$ cat src/rtl/cam_capture_wr.sv
// rtl/cam_capture_wr.sv - OV7670 RGB565 byte-stream capture to RGB332 frame-buffer writes
// One write per complete pixel at row*IMG_W+col; rows/cols beyond the image are dropped.
module cam_capture_wr #(
  parameter int AW    = 15,
  parameter int DW    = 8,
  parameter int IMG_W = 160,
  parameter int IMG_H = 120
)(
  input  logic          clk,
  input  logic          rst,
  input  logic          init,
  input  logic          vsync,
  input  logic          href,
  input  logic [7:0]    px_data,
  output logic [AW-1:0] mem_px_addr,
  output logic [DW-1:0] mem_px_data,
  output logic          px_wr,
  output logic          frame_done,
  output logic          line_err
);

  localparam int CW = $clog2(IMG_W + 1);
  localparam int RW = $clog2(IMG_H + 1);
  localparam logic [CW-1:0] W_MAX  = CW'(IMG_W);
  localparam logic [RW-1:0] H_MAX  = RW'(IMG_H);
  localparam logic [AW-1:0] W_STEP = AW'(IMG_W);

  typedef enum logic [2:0] {
    S_IDLE, S_WAIT_FRAME, S_ROW_WAIT, S_BYTE1, S_BYTE2, S_FRAME_END
  } state_t;

  state_t        r_state, w_next;
  logic          r_vsync_q;
  logic [7:0]    r_b1;
  logic [CW-1:0] r_col;
  logic [RW-1:0] r_row;
  logic [AW-1:0] r_base;
  logic [AW-1:0] r_addr;
  logic [DW-1:0] r_data;
  logic          r_wr;
  logic          r_line_err;

  logic w_frame_start, w_vs_rise;
  logic w_latch_b1, w_pix, w_eol, w_half_err, w_clear, w_frame_done;

  assign w_frame_start = r_vsync_q & ~vsync;
  assign w_vs_rise     = vsync & ~r_vsync_q;

  always_ff @(posedge clk or posedge rst) begin
    if (rst) r_state <= S_IDLE;
    else     r_state <= w_next;
  end

  always_comb begin
    w_next = r_state;
    case (r_state)
      S_IDLE:       if (init) w_next = S_WAIT_FRAME;
      S_WAIT_FRAME: if (w_frame_start) w_next = S_ROW_WAIT;
      S_ROW_WAIT: begin
        if (w_vs_rise)  w_next = S_FRAME_END;
        else if (href)  w_next = S_BYTE2;
      end
      S_BYTE2: begin
        if (w_vs_rise)  w_next = S_FRAME_END;
        else if (!href) w_next = S_ROW_WAIT;
        else            w_next = S_BYTE1;
      end
      S_BYTE1: begin
        if (w_vs_rise)  w_next = S_FRAME_END;
        else if (!href) w_next = S_ROW_WAIT;
        else            w_next = S_BYTE2;
      end
      S_FRAME_END:  w_next = init ? S_WAIT_FRAME : S_IDLE;
      default:      w_next = S_IDLE;
    endcase
  end

  // A vsync rise inside a line closes it like href falling; a pending first byte is an error.
  always_comb begin
    w_latch_b1   = 1'b0;
    w_pix        = 1'b0;
    w_eol        = 1'b0;
    w_half_err   = 1'b0;
    w_clear      = 1'b0;
    w_frame_done = 1'b0;
    case (r_state)
      S_WAIT_FRAME: w_clear = w_frame_start;
      S_ROW_WAIT:   w_latch_b1 = href & ~w_vs_rise;
      S_BYTE2: begin
        if (w_vs_rise || !href) begin
          w_eol      = 1'b1;
          w_half_err = 1'b1;
        end else begin
          w_pix = 1'b1;
        end
      end
      S_BYTE1: begin
        if (w_vs_rise || !href) w_eol = 1'b1;
        else                    w_latch_b1 = 1'b1;
      end
      S_FRAME_END:  w_frame_done = 1'b1;
      default: ;
    endcase
  end

  always_ff @(posedge clk or posedge rst) begin
    if (rst) begin
      r_vsync_q  <= 1'b0;
      r_b1       <= '0;
      r_col      <= '0;
      r_row      <= '0;
      r_base     <= '0;
      r_addr     <= '0;
      r_data     <= '0;
      r_wr       <= 1'b0;
      r_line_err <= 1'b0;
    end else begin
      r_vsync_q <= vsync;
      r_wr      <= 1'b0;
      if (w_latch_b1) r_b1 <= px_data;
      if (w_pix) begin
        if (r_col < W_MAX && r_row < H_MAX) begin
          r_wr   <= 1'b1;
          r_addr <= r_base + AW'(r_col);
          r_data <= DW'({r_b1[7:5], r_b1[2:0], px_data[4:3]});
        end
        if (r_col < W_MAX) r_col <= r_col + CW'(1);
      end
      // Empty lines (no complete pixel) leave the row untouched.
      if (w_eol && r_col != '0) begin
        r_col <= '0;
        if (r_row < H_MAX) begin
          r_row  <= r_row + RW'(1);
          r_base <= r_base + W_STEP;
        end
      end
      if (w_half_err) r_line_err <= 1'b1;
      if (w_clear) begin
        r_col      <= '0;
        r_row      <= '0;
        r_base     <= '0;
        r_line_err <= 1'b0;
      end
    end
  end

  assign mem_px_addr = r_addr;
  assign mem_px_data = r_data;
  assign px_wr       = r_wr;
  assign frame_done  = w_frame_done;
  assign line_err    = r_line_err;

endmodule

$ cat config.mk
export PLATFORM = asap7
export DESIGN_NAME = cam_capture_wr
export DESIGN_NICKNAME = d
export VERILOG_FILES = /design/src/rtl/cam_capture_wr.sv
export SDC_FILE = /design/constraint.sdc
export NUM_CORES = 1
export LEC_CHECK = 0
export BUFFER_PORTS_ARGS = -buffer_cell BUFx2_ASAP7_75t_R
export CORE_UTILIZATION = 30
export CORNER = TC
export CTS_BUF_LIST = BUFx2_ASAP7_75t_R BUFx4_ASAP7_75t_R BUFx8_ASAP7_75t_R
export CTS_CLUSTER_DIAMETER = 20
export CTS_CLUSTER_SIZE = 30
export DETAILED_ROUTE_END_ITERATION = 8
export PLACE_DENSITY = 0.54
export SYNTH_ARGS = -nofsm -noshare
export SYNTH_HDL_FRONTEND = slang
export SYNTH_SLANG_ARGS = --single-unit
$ cat constraint.sdc
# times in ps, capacitances in fF
create_clock -name clk -period 270 [get_ports clk]
set_input_delay 81 -clock clk [delete_from_list [all_inputs] [get_ports clk]]
set_output_delay 81 -clock clk [all_outputs]
set_load 1 [all_outputs]
==> results of run 1 <==
-- layout make-up --
| cell class | instances | share of cell area, % |
|---|---|---|
| tie cells | 60 | 3.913 |
| multi-input cells | 216 | 35.61 |
| flip-flops and latches | 60 | 33.91 |
| repair inverters | 1 | 0.08696 |
| inverters | 56 | 3.804 |
| clock inverters | 6 | 0.6957 |
| well taps | 94 | 4.087 |
| repair buffers | 115 | 16.26 |
| clock buffers | 10 | 1.630 |
-- final timing paths --
| kind | cells after the start | slack [ps] | from | end |
|---|---|---|---|---|
| worst max-delay path | 4 | -16 | r_state[0] | frame_done |
| worst min-delay path | 2 | 27 | rst | px_wr |
| worst max register to register | 7 | -5 | r_col[7] | mem_px_addr[8] |
| worst min register to register | 1 | 58 | mem_px_addr[11] | mem_px_addr[11] |
| max in group asynchronous | 3 | 173 | rst | r_row[6] |
| min in group clk | 2 | 38 | px_data[2] | r_b1[2] |
-- cell usage after synthesis, types with 9 or more instances --
master and count:
DFFASRHQNx1 60, INVx1 54, OA21x2 33, NAND2x1 24, AND3x1 21, AND2x2 18
AO21x1 17, OR3x1 15, NOR2x1 13, OR4x1 11, XNOR2x2 11, AND4x1 9
-- worst reg2reg max path, delay by kind of cell (launching register included) --
kind | cells | stage delay (ps)
compound gates | 2 | 53
buf+inv | 2 | 54
xor+xnor | 1 | 28
simple gates | 2 | 51
flops | 1 | 73
-- repair_timing --
item                                   in CTS  in global routing
setup buffers                              13                  5
gates cloned                                2                  2
gates resized for setup                    10                 17
setup endpoints to repair                  21                 38
endpoints found under the hold margin       0                  0
pin swaps                                  12                 18
-- flip-flops by register name, indices dropped and copies added (netlist names) --
| register | cells |
|---|---|
| mem_px_addr | 15 |
| r_state | 3 |
| r_col | 8 |
| r_base | 10 |
| r_vsync_q | 1 |
| mem_px_data | 8 |
| px_wr | 1 |
| line_err | 1 |
| r_row | 7 |
| r_b1 | 6 |
-- metrics by stage --
step                instance area [µm²]  power [µW]  TNS (ps)  utilization, %  setup slack (ps)
floorplan                         53.06       738.6    -35.19               -            -11.46
global placement                  62.36       875.3    -242.6           38.24            -10.05
detailed placement                62.36       878.4    -311.1           38.24            -12.20
CTS                               65.68        1113    -43.17           40.27            -18.19
global route                      67.07        1175    -268.4           41.12            -28.31
finish                            67.07        1128    -32.81           41.12            -16.45
-- per-layer routing --
| metal | vias to the layer above | GRT usage [%] | routed length (µm) |
|---|---|---|---|
| M6 | 0 | 0 | 0 |
| M5 | 0 | 1.541 | 22 |
| M3 | 128 | 11.11 | 489 |
| M7 | - | 0 | 0 |
| M4 | 30 | 2.362 | 61 |
| M1 | 1445 | - | - |
| M2 | 2017 | 12.27 | 402 |
-- power breakdown --
| part | switching [µW] | internal (µW) |
|---|---|---|
| logic | 250 | 308 |
| clock network | 105 | 81.3 |
| registers | 48.7 | 335 |
| total | 403 | 724 |
-- kinds of logic after synthesis --
family                     count (synthesis)  synth area share [%]
AOI/OAI and AO/OA                         76                 18.04
xor gates and xnor gates                  12                 3.853
adders and majority gates                  1                0.2627
buffers and inverters                     73                 7.910
DFF                                       60                 45.53
other                                      1               0.08757
and+or+nand+nor                          127                 24.31
==> flow_metrics.py, run 1 <==
metrics = {
    "outcome": {
        "status": "finished, violations left",
        "violations": "setup timing",
    },
    "logic_synthesis": {
        "ys_top_cells_by_area": "DFFASRHQNx1 (46%), OA21x2 (6.7%), INVx1 (4.7%)",
        "synthCells": 350,
        "yosysSeqAreaShare_pct": 45.53,
        "netlist_area_um2": 49.95,
        "synth_top_area_cell": "DFFASRHQNx1",
        "async_reset_ff_share_pct": 100.0,
        "synthFlopType": "DFFASRHQNx1",
        "synth_top_area_share_pct": 45.53,
        "yosysWarnings": 1,
        "yosys_register_bits": 60,
        "syn-mean-instance-area_um2": 0.1427,
        "netlist-cell-type-count": 40,
    },
    "clock_network": {
        "cts_buffer_depth": 2,
        "cts.sinks": 60,
        "cts_tree": "done",
        "cts-htree-levels": 3,
        "cts_root_buffer": "BUFx4",
        "hold_buffers": 0,
        "numCtsBuffers": 9,
        "path_clk_slew_ps": 23,
        "clock_latency_ps": 63,
    },
    "route": {
        "wl_per_cell_um": 1.578,
        "vias": 3620,
        "drtIter0Drc": 20,
        "vias_per_cell": 5.858,
        "routed_wl_um": 975,
        "ant_nets": 0,
        "firstDrtPassIters": 3,
        "route.detailed.drc": 0,
    },
    "cells_and_area": {
        "mostFrequentLayoutCells": "DFFASRHQNx1 (60), TIEHIx1 (60), BUFx3 (55)",
        "drive_above_1_share_pct": 45.61,
        "area_growth_pct": 34.27,
        "nets": 532,
        "n_fill_cell": 804,
        "regArea_um2": 22.74,
        "finalNonFillerCells": 618,
        "n_antenna_cell": 0,
        "multi_input_area_um2": 23.88,
    },
    "sta": {
        "setup_slack_ps": -16.45,
        "hold_viol_final": 0,
        "worst_slew_pin_slew_ps": 69.54,
        "fmax_mhz": 3491,
        "slew_violations": 0,
        "slew_headroom_pct": 78.27,
        "hold_slack_ps": 27.05,
        "clock_skew_ps": 4.136,
        "fin_crit_sh_pct": 106.1,
        "rsz0062_at_grt": "yes",
        "finalSetupViolations": 9,
        "fin_crit_ps": 286.5,
    },
    "global_route": {
        "grt_pass1_vias": 3439,
        "grt_pass1_wl_mm": 1.616,
        "grt_max_degree": 25,
        "grt_use_total_pct": 5.589,
        "grt-ovfl-total": 0,
    },
    "floorplanning": {
        "fp-row-count": 47,
        "die_area_um2": 222.1,
        "start_util_pct": 30.63,
        "die_w_um": 14.90,
        "die_y_um": 14.90,
        "io-pin-count": 39,
        "core_um2": 163.1,
    },
    "setup_path": {
        "critPathRequiredTime_ps": 189,
        "critPathTopFamily": "flip-flops",
        "path_max_fanout": 2,
        "worstSetupStartpointType": "flip-flop",
        "crit_buf_inv": 3,
        "endpoint_kind": "primary output",
        "max_stage_delay_ps": 68,
        "slowest_stage": "DFFASRHQNx1",
        "crit_arrival_ps": 205,
        "critPathKind": "flip-flop to primary output",
        "critical_path.cell_chain": "INVx2 -> BUFx6f -> AND3x1 -> BUFx3",
    },
    "place": {
        "gp_congestion": 0.5168,
        "io_buffer_count": 38,
        "place_hpwl_um": 707.8,
        "placedCellCount": 580,
    },
    "power_and_ir_drop": {
        "leakage_uw": 0.05842,
        "ir_worst_vdd_mv": 3.363,
        "powerDensity_nw_per_um2": 16810,
    },
    "worst_hold_path": {
        "hold_class": "primary input to async pin",
    },
    "job": {
        "maxCapViolCount": 0,
    },
}
No activity file was read; power rests on OpenSTA's default activity.
==> run 2: changes to the inputs <==
--- a/config.mk
+++ b/config.mk
@@ -6,9 +6,9 @@
 export NUM_CORES = 1
 export LEC_CHECK = 0
 export BUFFER_PORTS_ARGS = -buffer_cell BUFx2_ASAP7_75t_R
+export CAP_MARGIN = 20
 export CORE_UTILIZATION = 30
 export CORNER = TC
-export CTS_BUF_LIST = BUFx2_ASAP7_75t_R BUFx4_ASAP7_75t_R BUFx8_ASAP7_75t_R
 export CTS_CLUSTER_DIAMETER = 20
 export CTS_CLUSTER_SIZE = 30
 export DETAILED_ROUTE_END_ITERATION = 8
==> flow_metrics.py, run 2 (synthesized netlist as in run 1, its figures left out) <==
metrics = {
    "outcome": {
        "status": "finished, violations left",
        "violations": "setup timing",
    },
    "place": {
        "gp_congestion": 0.5168,
        "placedCellCount": 580,
        "place_hpwl_um": 707.8,
        "io_buffer_count": 38,
    },
    "floorplanning": {
        "core_um2": 163.1,
        "io-pin-count": 39,
        "die_area_um2": 222.1,
        "die_w_um": 14.90,
        "fp-row-count": 47,
        "start_util_pct": 30.63,
        "die_y_um": 14.90,
    },
    "sta": {
        "slew_headroom_pct": 78.21,
        "fin_crit_ps": 285.6,
        "fmax_mhz": 3501,
        "hold_slack_ps": 26.57,
        "setup_slack_ps": -15.60,
        "worst_slew_pin_slew_ps": 69.74,
        "rsz0062_at_grt": "yes",
        "clock_skew_ps": 4.324,
        "hold_viol_final": 0,
        "fin_crit_sh_pct": 105.8,
        "finalSetupViolations": 8,
        "slew_violations": 0,
    },
    "route": {
        "wl_m4_um": 60,
        "routed-wl-m3_um": 489,
        "drtIter0Drc": 20,
        "routed_wl_um": 975,
        "route.detailed.drc": 0,
        "ant_nets": 0,
        "vias": 3605,
        "vias_per_cell": 5.833,
        "wl_m2_um": 402,
        "wl_per_cell_um": 1.578,
        "firstDrtPassIters": 3,
    },
    "job": {
        "maxCapViolCount": 0,
    },
    "cells_and_area": {
        "nets": 532,
        "largest_reg_flops": 15,
        "n_antenna_cell": 0,
        "drive_above_1_share_pct": 45.61,
        "mostFrequentLayoutCells": "DFFASRHQNx1 (60), TIEHIx1 (60), BUFx3 (54)",
        "finalNonFillerCells": 618,
        "area_growth_pct": 34.68,
    },
    "clock_network": {
        "cts_buffer_depth": 2,
        "clock_latency_ps": 63,
        "cts_root_buffer": "BUFx4",
        "cts.sinks": 60,
        "cts_tree": "done",
        "path_clk_slew_ps": 23,
        "numCtsBuffers": 9,
        "cts-htree-levels": 3,
    },
    "power_and_ir_drop": {
        "leakage_uw": 0.05878,
        "ir_worst_vdd_mv": 3.362,
        "powerDensity_nw_per_um2": 17010,
    },
    "setup_path": {
        "r2r-start": "r_col[7]",
        "worstSetupStartpointType": "flip-flop",
        "endpoint_kind": "primary output",
        "reg2regPathDepth": 7,
        "crit_arrival_ps": 205,
        "critPathKind": "flip-flop to primary output",
        "critPathRequiredTime_ps": 189,
        "reg2reg_setup_slack_ps": -5,
        "cp-startpoint": "r_state[0]",
        "critical_path.cell_chain": "INVx2 -> BUFx6f -> AND3x1 -> BUFx3",
        "timing.rr.end": "mem_px_addr[8]",
        "path_max_fanout": 2,
        "slowest_stage": "DFFASRHQNx1",
        "max_stage_delay_ps": 68,
    },
    "global_route": {
        "grt-ovfl-total": 0,
        "grt_pass1_vias": 3438,
        "grt_use_total_pct": 5.599,
        "grt_max_degree": 25,
        "grt_pass1_wl_mm": 1.617,
    },
    "worst_hold_path": {
        "hold_class": "primary input to async pin",
    },
}
## run 2: changes by cell type in the layout (fill, tap and decap cells not counted), sizes merged
cell,before,now
INV,63,62
BUF,125,126
## run 2: worst max-delay path, delay by kind of cell, from the launching register on
kind | cells | cell delay (ps)
buffers and inverters | 3 | 50
DFF | 1 | 68
and+or+nand+nor | 1 | 23
## run 2: layout make-up
class	instances	area, µm²
fillers	806	95.82
multi-input cells	216	23.88
flip-flops and latches	60	22.74
repair buffers	115	10.96
well taps	94	2.741
tie cells	60	2.624
inverters	56	2.552
clock buffers	11	1.298
clock inverters	5	0.4082
repair inverters	1	0.05832
## run 2: what timing repair did
action                                  in CTS  in global routing
endpoints found under the setup margin      21                 38
endpoints found under the hold margin        0                  0
pin swaps                                   12                 19
gates resized for setup                     10                 18
setup buffers                               13                  5
gates cloned                                 2                  2
hold buffers                                 0                  0
## run 2: where the power goes
group | internal, µW | total (µW) | switching (µW)
Combinational | 310 | 560 | 250
Sequential | 335 | 383 | 48.8
Clock | 95.8 | 201 | 105
## run 2: worst max path at each step
| stage | slack, ps | cells after the start | to |
|---|---|---|---|
| 2_1_floorplan | -11 | 5 | r_row[2] |
| 3_3_place_gp | -10 | 7 | r_col[3] |
| 3_5_place_dp | -12 | 7 | mem_px_addr[12] |
| 4_1_cts | -18 | 4 | frame_done |
| 5_1_grt | -28 | 4 | frame_done |
| 6_report | -16 | 4 | frame_done |
## run 2: per-stage QoR
stage	utilization, %	TNS [ps]	power [µW]	instance area [µm²]	setup WS [ps]
floorplan	-	-35.19	738.6	53.06	-11.46
global placement	38.24	-242.6	875.3	62.36	-10.05
detailed placement	38.24	-311.1	878.4	62.36	-12.20
CTS	40.36	-43.21	1128	65.83	-18.21
global route	41.25	-262.3	1192	67.27	-28.09
finish	41.25	-29.93	1144	67.27	-15.60
## run 2: per-layer routing
layer  track usage, %  part of all wire, %  up-vias
M7                  0                    0        -
M1                  -                    -     1445
M2              12.30                   41     2007
M6                  0                    0        0
M5              1.596                  2.3        0
M3              11.08                   50      121
M4              2.362                  6.2       32
==> run 3: changes to the inputs <==
--- a/config.mk
+++ b/config.mk
@@ -12,7 +12,9 @@
 export CTS_CLUSTER_DIAMETER = 20
 export CTS_CLUSTER_SIZE = 30
 export DETAILED_ROUTE_END_ITERATION = 8
+export GPL_TIMING_DRIVEN = 0
 export PLACE_DENSITY = 0.54
+export SKIP_LAST_GASP = 1
 export SYNTH_ARGS = -nofsm -noshare
 export SYNTH_HDL_FRONTEND = slang
 export SYNTH_SLANG_ARGS = --single-unit
==> flow_metrics.py, run 3 (synthesized netlist as in run 1, its figures left out) <==
metrics = {
    "outcome": {
        "violations": "setup timing",
        "status": "finished, violations left",
    },
    "clock_network": {
        "clock_latency_ps": 62,
        "cts-htree-levels": 3,
        "hold_buffers": 0,
        "cts.sinks": 60,
        "cts_root_buffer": "BUFx4",
        "cts_tree": "done",
        "cts_buffer_depth": 2,
        "path_clk_slew_ps": 21,
        "numCtsBuffers": 9,
    },
    "setup_path": {
        "critPathTopFamily": "flip-flops",
        "crit_buf_inv": 2,
        "worstSetupStartpointType": "flip-flop",
        "path_max_fanout": 5,
        "critPathRequiredTime_ps": 189,
        "max_stage_delay_ps": 73,
        "critPathKind": "flip-flop to primary output",
        "slowest_stage": "DFFASRHQNx1",
        "critical_path.cell_chain": "INVx2 -> AND3x1 -> BUFx3",
        "endpoint_kind": "primary output",
        "crit_arrival_ps": 200,
    },
    "floorplanning": {
        "io-pin-count": 39,
        "core_um2": 163.1,
        "die_y_um": 14.90,
        "die_area_um2": 222.1,
        "start_util_pct": 30.63,
        "die_w_um": 14.90,
        "fp-row-count": 47,
    },
    "cells_and_area": {
        "n_antenna_cell": 0,
        "multi_input_area_um2": 24.44,
        "area_growth_pct": 33.01,
        "nets": 509,
        "mostFrequentLayoutCells": "DFFASRHQNx1 (60), TIEHIx1 (60), INVx1 (51)",
        "finalInstanceArea_um2": 66.44,
        "drive_above_1_share_pct": 43.91,
        "largest_reg_flops": 15,
        "n_fill_cell": 803,
        "regArea_um2": 22.74,
    },
    "route": {
        "vias_per_cell": 6.220,
        "ant_nets": 0,
        "routed_wl_mm": 1.030,
        "wl_per_cell_um": 1.731,
        "vias": 3701,
        "firstDrtPassIters": 3,
        "drtIter0Drc": 54,
        "route.detailed.drc": 0,
    },
    "power_and_ir_drop": {
        "powerDensity_nw_per_um2": 17040,
        "sequentialPowerShare_pct": 34.8,
        "intPower_uw": 732.4,
        "power_frac_clock_pct": 18.8,
        "swShare_pct": 35.29,
        "pwr-share-comb_pct": 46.4,
        "ir_worst_vdd_mv": 4.059,
        "netSwitchingPower_uw": 399.4,
        "leakage_uw": 0.05794,
    },
    "worst_hold_path": {
        "hold_class": "primary input to flip-flop",
    },
    "sta": {
        "setup_slack_ps": -11.24,
        "slew_violations": 0,
        "worst_slew_pin_slew_ps": 71.97,
        "clock_skew_ps": 3.676,
        "fmax_mhz": 3556,
        "slew_headroom_pct": 77.51,
        "finalSetupViolations": 20,
        "fin_crit_sh_pct": 104.2,
        "fin_crit_ps": 281.2,
        "rsz0062_at_grt": "yes",
        "hold_viol_final": 0,
        "tns_ps": -83.24,
    },
    "place": {
        "gp_congestion": 0.5275,
        "placed_cell_area_um2": 59.22,
        "io_buffer_count": 38,
        "place_hpwl_um": 688.1,
    },
    "job": {
        "maxCapViolCount": 0,
    },
    "global_route": {
        "grt.busiest_layer": "M2",
        "grtUsagem4_pct": 1.904,
        "grt_use_total_pct": 5.728,
        "grt_pass1_wl_mm": 1.652,
        "grtUsagem2_pct": 13.06,
        "grt_pass1_vias": 3395,
        "grt_use_m3_pct": 11.19,
        "grt-ovfl-total": 0,
        "grt_max_degree": 32,
    },
}
==> run 3: cell types whose count changed in the layout (fill, tap and decap cells not counted), moves of 3 or more <==
| cell | previous run | this run |
|---|---|---|
| BUFx3 | 54 | 29 |
| NAND2x1 | 18 | 12 |
| NAND2x2 | 6 | 12 |
| AND2x2 | 18 | 13 |
| AND2x4 | 0 | 5 |
| BUFx2 | 37 | 40 |
| BUFx8 | 1 | 4 |
==> run 3: power groups by stage <==
| stage | Sequential, µW | Clock [µW] | Combinational [µW] |
|---|---|---|---|
| floorplan | 396 | 0 | 342 |
| global placement | 405 | 0 | 429 |
| detailed placement | 405 | 0 | 437 |
| CTS | 392 | 217 | 517 |
| global route | 399 | 225 | 550 |
| finish | 394 | 212 | 526 |
==> run 3: final cells by class <==
class | instances | share of cell area, %
clock buffers | 13 | 2.436
inverters | 56 | 3.840
plain buffers | 16 | 3.050
clock inverters | 3 | 0.3292
tie cells | 60 | 3.950
flip-flops and latches | 60 | 34.23
well taps | 94 | 4.126
multi-input cells | 216 | 36.78
repair buffers | 77 | 11.26
==> run 3: worst reg2reg max path: cells and delay by family (launching register included) <==
kind	cells	stage delay, ps
AO/OA/AOI/OAI	2	61
AND/OR/NAND/NOR	2	73
flip-flops	1	73
buffers and inverters	2	55
==> run 3: final timing paths <==
check / from / to / slack (ps) / depth (start not counted)
max in group asynchronous: rst / r_col[6] / 175 / 4
min in group asynchronous: rst / mem_px_addr[14] / 37 / 3
setup reg to reg: r_state[0] / r_row[6] / -7 / 6
hold / removal: vsync / r_vsync_q / 25 / 1
hold reg to reg: mem_px_addr[11] / mem_px_addr[11] / 56 / 1
setup / recovery: r_state[0] / frame_done / -11 / 3
==> run 3: repair_timing <==
item	4_1_cts	5_1_grt
cloned	4	0
endpoints found under the setup margin	56	50
gates resized for setup	34	12
pin swaps	18	15
endpoints found under the hold margin	0	0
setup buffers	31	2
==> run 3: per-stage QoR <==
stage / hold slack [ps] / std cells / power [µW] / util, % / setup slack (ps)
2_1_floorplan: 54.75 / 409 / 738.6 / - / -11.46
6_report: 24.94 / 595 / 1132 / 40.74 / -11.24
3_5_place_dp: 57.61 / 543 / 841.3 / 36.31 / -52.98
4_1_cts: 22.49 / 593 / 1126 / 40.26 / -14.05
5_1_grt: 20.83 / 595 / 1173 / 40.74 / -20.29
3_3_place_gp: 57.29 / 541 / 833.9 / 35.91 / -51.78
==> run 3: routing by layer <==
layer | part of all wire (%) | vias to the layer above | routed length [µm]
M7 | 0 | - | 0
M3 | 49 | 153 | 506
M5 | 2.6 | 0 | 27
M6 | 0 | 0 | 0
M4 | 6.4 | 27 | 66
M2 | 42 | 2122 | 430
M1 | - | 1399 | -
